<file path="config.mk">
export PLATFORM = ihp-sg13g2
export DESIGN_NAME = mem_arbiter
export DESIGN_NICKNAME = d
export VERILOG_FILES = /design/src/rtl/mem_arb_pkg.sv /design/src/rtl/mem_arbiter.sv
export SDC_FILE = /design/constraint.sdc
export NUM_CORES = 1
export LEC_CHECK = 0
export ABC_CLOCK_PERIOD_IN_PS = 800
export BUFFER_PORTS_ARGS = -buffer_cell sg13g2_buf_2
export CAP_MARGIN = 10
export CORE_MARGIN = 22
export CORE_UTILIZATION = 28
export DETAILED_ROUTE_END_ITERATION = 7
export PLACE_DENSITY = 0.84
export SETUP_SLACK_MARGIN = 0.4
export SYNTH_ARGS = -nofsm -noshare
export SYNTH_HDL_FRONTEND = slang
export SYNTH_SLANG_ARGS = --single-unit
</file>
<file path="constraint.sdc">
create_clock -name clk -period 0.8 [get_ports clk]
set_input_delay 0.16 -clock clk [delete_from_list [all_inputs] [get_ports clk]]
set_output_delay 0.16 -clock clk [all_outputs]
set_load 0.005 [all_outputs]
</file>
<file path="src/rtl/mem_arb_pkg.sv">
// Shared types and constants for the two-requester memory port arbiter.
package mem_arb_pkg;

  typedef enum logic [1:0] {
    IDLE    = 2'd0,
    SERVE_I = 2'd1,
    SERVE_D = 2'd2
  } arb_state_t;

  localparam logic GRANT_I = 1'b0;
  localparam logic GRANT_D = 1'b1;

endpackage

</file>
<file path="src/rtl/mem_arbiter.sv">
// Arbitrates a single memory port between an instruction-fetch requester
// (read-only) and a data requester (read/write). One owner holds the port
// from grant until mem_resp or until it drops its request.
module mem_arbiter
  import mem_arb_pkg::*;
#(
  parameter int ADDR_WIDTH = 16,
  parameter int DATA_WIDTH = 16,
  parameter int BE_WIDTH   = DATA_WIDTH / 8,
  parameter int D_PRIORITY = 0
) (
  input  logic                  clk,
  input  logic                  rst,
  input  logic                  i_read,
  input  logic [ADDR_WIDTH-1:0] i_address,
  output logic [DATA_WIDTH-1:0] i_rdata,
  output logic                  i_resp,
  input  logic                  d_read,
  input  logic                  d_write,
  input  logic [BE_WIDTH-1:0]   d_byte_enable,
  input  logic [ADDR_WIDTH-1:0] d_address,
  input  logic [DATA_WIDTH-1:0] d_wdata,
  output logic [DATA_WIDTH-1:0] d_rdata,
  output logic                  d_resp,
  output logic                  mem_read,
  output logic                  mem_write,
  output logic [BE_WIDTH-1:0]   mem_byte_enable,
  output logic [ADDR_WIDTH-1:0] mem_address,
  output logic [DATA_WIDTH-1:0] mem_wdata,
  input  logic [DATA_WIDTH-1:0] mem_rdata,
  input  logic                  mem_resp
);

  arb_state_t state, next_state;
  logic       last_grant, next_last_grant;
  logic       i_req, d_req;

  assign i_req = i_read;
  assign d_req = d_read | d_write;

  // Read data is broadcast to both sides; only the resp strobes are steered.
  assign i_rdata = mem_rdata;
  assign d_rdata = mem_rdata;

  // State and last-grant registers; last_grant starts at D so I wins the first tie.
  always_ff @(posedge clk or posedge rst) begin
    if (rst) begin
      state      <= IDLE;
      last_grant <= GRANT_D;
    end else begin
      state      <= next_state;
      last_grant <= next_last_grant;
    end
  end

  // Next-state: grant from IDLE, return to IDLE on completion or owner abort.
  always_comb begin
    next_state      = state;
    next_last_grant = last_grant;
    case (state)
      IDLE: begin
        if (i_req && d_req) begin
          if ((D_PRIORITY != 0) || (last_grant == GRANT_I)) next_state = SERVE_D;
          else                                              next_state = SERVE_I;
        end else if (i_req) begin
          next_state = SERVE_I;
        end else if (d_req) begin
          next_state = SERVE_D;
        end
      end
      SERVE_I: begin
        if (mem_resp) begin
          next_state      = IDLE;
          next_last_grant = GRANT_I;
        end else if (!i_req) begin
          next_state = IDLE;
        end
      end
      SERVE_D: begin
        if (mem_resp) begin
          next_state      = IDLE;
          next_last_grant = GRANT_D;
        end else if (!d_req) begin
          next_state = IDLE;
        end
      end
      default: next_state = IDLE;
    endcase
  end

  // Port mux: the owner's request drives the memory combinationally; reset forces everything quiet.
  always_comb begin
    mem_read        = 1'b0;
    mem_write       = 1'b0;
    mem_byte_enable = '0;
    mem_address     = '0;
    mem_wdata       = '0;
    i_resp          = 1'b0;
    d_resp          = 1'b0;
    if (!rst) begin
      case (state)
        SERVE_I: begin
          mem_read        = i_read;
          mem_address     = i_address;
          mem_byte_enable = '1;
          i_resp          = mem_resp;
        end
        SERVE_D: begin
          mem_read        = d_read;
          mem_write       = d_write;
          mem_address     = d_address;
          mem_byte_enable = d_byte_enable;
          mem_wdata       = d_wdata;
          d_resp          = mem_resp;
        end
        default: ;
      endcase
    end
  end

endmodule

</file>
After elaboration in Yosys (flattened, before gate mapping)
Cells that the tools add are included.

storage, ports and cells
  input port bits = 72
  register bits = 3

cells by class
  eq/ne operators = 7
  reductions and logical operators = 5
  multiplexer cells = 26
  bitwise logic cells = 1

operators with widths
  kind                  number
  $mux W16              3
  $pmux W16 S2          1
  $mux W2               9
  $mux W1               9
  $ne A3 B3 Y1 const B  2
  $pmux W2 S3           1
  $reduce_and A3 Y1     2
  $ne A2 B2 Y1 const B  2
  $ne A4 B4 Y1 const B  1
  $pmux W1 S2           2
  $pmux W2 S2           1
  $eq A2 B1 Y1 const B  1
  $eq A2 B2 Y1 const B  1
  $logic_not A2 Y1      1
  $reduce_bool A2 Y1    1
  $logic_and A1 B1 Y1   1
  $or A1 B1 Y1          1

Logic depth before layout (Yosys ltp)
  word-level depth = 5
  mapped depth = 5
  depth with buffers taken out = 3

Least setup slack after synthesis
Ideal clock, no wire load.

  path type = reg2out
  from = register state[1]
  to = output mem_address[10]
  path buffers = 2
  arrival = 0.695 ns
  stages on the path, launching flop included = 6
  slack = -0.055 ns
  data required time = 0.640 ns
  cells stage by stage = dfrbpq_1 > inv_8 > nor3_2 > buf_8 > buf_8 > a21o_1

on the way
  word-level cells in the longest chain between the ends = 3

RTL lines
  what                                          line                text
  from (decl)                                   mem_arbiter.sv:34   arb_state_t state, next_state;
  from (signal assigned)                        mem_arbiter.sv:51   state <= next_state;
  $eq A2 B2 Y1 or $eq A2 B1 Y1 (tied branches)  mem_arbiter.sv:101  case (state)
  $pmux W16 S2 (*)                              mem_arbiter.sv:101
  $mux W16 (*)                                  mem_arbiter.sv:100  if (!rst) begin
  to (decl)                                     mem_arbiter.sv:28   output logic [ADDR_WIDTH-1:0] mem_address,

Every way passes the cells marked *; elsewhere a longest branch is shown, timed or not.

Worst setup path after layout
  from = register state[1]
  to = output mem_address[12]

Same word-level chain as after synthesis.

==> results by group <==
Floorplan
  – Die W: 113 um
  – Placement Rows: 17
  – Vert. Die Dim: 113 um
  – IO Count: 142
  – Die Area: 12700 um2
  – Core Box Area: 4380 um2
  – N_taps: 0
  – Initial Util: 30.1%

Timing
  – Final min period: 1.05 ns
  – Peak Freq: 0.954 GHz
  – Max_slew headroom: 95.5%
  – Final Cycle Share: 131%
  – Clock Skew: 0.00159 ns
  – Max Slew Vio Count: 0
  – RSZ-0062 raised after global routing: true
  – Final setup margin: -0.249 ns
  – # setup viols final: 39
  – TNS Setup: -8.30 ns
  – Hold Vio Cnt, Final: 0
  – Max-fanout violation count: 0
  – Actual slew at the worst max-slew pin: 0.114 ns

Pwr
  – Combinational share of power: 71.4%
  – Clock share of power: 7.8%
  – VDD IR max: 0.00886 V
  – Leak pwr: 151 nW
  – Internal power: 0.00106 W
  – Pwr/cell area: 715 nW/um2
  – Flop pwr share: 20.8%
  – Tot Pwr: 0.00162 W
  – Sw Share: 34.5%
  – Switching Power: 0.000558 W

Placement
  – Post-placement cell count: 187
  – Post-DP HPWL: 4820 um
  – Number of port buffers: 93
  – Pre-CTS WS: -0.132 ns
  – Routability Congestion: 0.603
  – Area after DPL: 2130 um2

Detailed routing
  – DR DRC count: 0
  – Routed wl Metal3: 2500 um
  – 1st-iter DRT viols: 54
  – Final wirelength: 5380 um
  – Via/cell ratio: 4.88
  – Metal2 WL: 2770 um
  – Routed Antenna Nets: 0
  – DR WL/cell: 27.6 um
  – Metal4 Routed Length: 113 um
  – Vias: 952
  – Drt first pass iters: 4

Setup path
  – Critical Path Stages: 6
  – Max FO, Critical Path: 8
  – Critical path required time: 0.64 ns
  – Crit path largest cell delay: 0.21 ns
  – Arrival @ worst endpoint: 0.89 ns
  – CP Capture Point: mem_address[12]
  – CP endpoint kind: output port
  – FF-to-FF setup slack: -0.01 ns
  – Critical path class: register to output port
  – R2r startpoint: state[0]$_DFFE_PP0P_
  – Reg-to-reg endpoint: state[0]$_DFFE_PP0P_
  – Worst Setup SP: state[1]$_DFFE_PP0P_
  – Cell family with most CP delay: buffers and inverters
  – Critical path buffers and inverters: 4
  – Crit-path slowest cell: dfrbpq_2
  – Setup crit start kind: register
  – CP Cell Sequence: inv_8 > nor3_2 > buf_4 > buf_8 > a21o_1 > buf_2
  – Worst R2R Path Depth: 6

Synth
  – Syn_nets: 186
  – Post-synth design cell area: 1320 um2
  – Synth area leaders: buf_1, and4_1, a21o_1
  – Synth Flop Type: dfrbpq_1
  – Post-synthesis register bit count: 3
  – Most numerous cell in the Yosys netlist: buf_1
  – Yosys cell types: 18
  – Post-synth top cells: buf_1, and2_1, a21o_1
  – Avg Cell Area, Syn: 11.6 um2
  – Gate count of the mapped netlist: 114
  – Yosys top cell area share: 19.3%
  – Dominant cell type by area after synthesis: buf_1
  – Yosys warning total: 1
  – Seq/Total Area, Yosys: 11.2%

Clocking
  – Hold-fix buffers, CTS: 0
  – CTS Sinks: 3
  – CTS buffer count: 3
  – Clock Latency Late Sink: 0.14 ns
  – CTS tree: built
  – H-tree depth: 1
  – Clock transition at path regs: 0.03 ns
  – CTS root buf: buf_2
  – Clk buf depth: 2

Worst hold path
  – HP Start: i_read
  – Worst min path class: input port to register

Final layout
  – # fillers: 283
  – Final nets: 268
  – Fin area: 2270 um2
  – Storage cell area: 151 um2
  – ANT cells: 0
  – Area growth syn-to-layout: 72.0%
  – Fraction of layout cells with a size suffix above 1: 62.1%
  – Multi-input gate area in the final layout: 793 um2
  – Cell Count, Final, Fillers Out: 195

Global routing
  – Largest net degree at the start of global routing: 9
  – First-pass GRT wire length: 7820 um
  – Vias in the first global route: 1061
  – Initial antenna violation count: 0
  – Grt ovf: 0
  – GRT Util Overall: 5.89%

Run status
  – Status: complete, but fails checks
  – Failing checks: setup timing

Run
  – Max cap viols: 0
==> worst min path at each step <==
stage | cells past startpoint | end | slack, ns
5_1_grt | 3 | state[0]$_DFFE_PP0P_ | 0.19
6_report | 3 | state[0]$_DFFE_PP0P_ | 0.20
3_3_place_gp | 0 | i_rdata[12] | 0.32
3_5_place_dp | 0 | i_rdata[12] | 0.32
4_1_cts | 3 | state[0]$_DFFE_PP0P_ | 0.20
2_1_floorplan | 1 | state[0]$_DFFE_PP0P_ | 0.24
==> area by class of cell <==
type	instances	area share [%]
Timing Repair Buffer	117	54.8
Clock inverter	1	0.240
Inverter	4	2.08
Sequential cell	3	6.65
Multi-Input combinational cell	67	35.0
Clock buffer	3	1.20
==> cells in the final DEF (no fill, tap or decap), types with 2 or more instances in the layout <==
| cell type | synthesis | layout |
|---|---|---|
| nor3_2 | 1 | 2 |
| a21o_1 | 19 | 19 |
| and4_1 | 17 | 17 |
| buf_8 | 4 | 13 |
| buf_1 | 35 | 7 |
| inv_8 | 1 | 2 |
| and2_1 | 20 | 20 |
| nor2_1 | 3 | 2 |
| dfrbpq_2 | 0 | 2 |
| o21ai_1 | 2 | 2 |
| inv_1 | 2 | 3 |
| buf_2 | 1 | 99 |
==> routing by layer <==
metal	share of wire (%)	GRT usage, %
Metal2	51	14.1
Metal3	46	9.46
Metal4	2.1	0.653
Metal5	0	0
==> worst min-delay path, cell delays in order <==
cell,delay (ns)
buf_2,0.07
nand2_1,0.04
a221oi_1,0.03
==> power by group through the flow <==
stage / combinational (W) / clock [W] / sequential, W
6_report: 0.00116 / 0.000127 / 0.000337
5_1_grt: 0.00126 / 0.000139 / 0.000344
4_1_cts: 0.00113 / 0.000128 / 0.000340
3_5_place_dp: 0.00109 / 0 / 0.000342
3_3_place_gp: 0.00107 / 0 / 0.000339
2_1_floorplan: 0.000621 / 0 / 0.000345
==> what timing repair did <==
action                                 4_1_cts  5_1_grt
setup endpoints to repair                   43       41
setup buffers                                3        1
gates resized for setup                      7        2
endpoints found under the hold margin        0        0
pin swaps                                    2        3
==> cells by family after synthesis <==
logic type / after synthesis / share of synthesized area [%]
buffers and inverters: 44 / 29.9
DFF: 3 / 11.2
and+or+nand+nor: 43 / 36.6
AOI/OAI and AO/OA: 24 / 22.3
==> sequential cells by signal, indices dropped and copies added, names as in the netlist <==
register / flops
state: 2
last_grant: 1
==> through the flow <==
| stage | util, % | hold slack (ns) |
|---|---|---|
| finish | 51.7 | 0.197 |
| global route | 51.7 | 0.195 |
| CTS | 51.2 | 0.195 |
| detailed placement | 48.7 | 0.320 |
| global placement | 48.7 | 0.320 |
| floorplan | - | 0.245 |
Note: power is estimated with default switching activity, not from simulation.
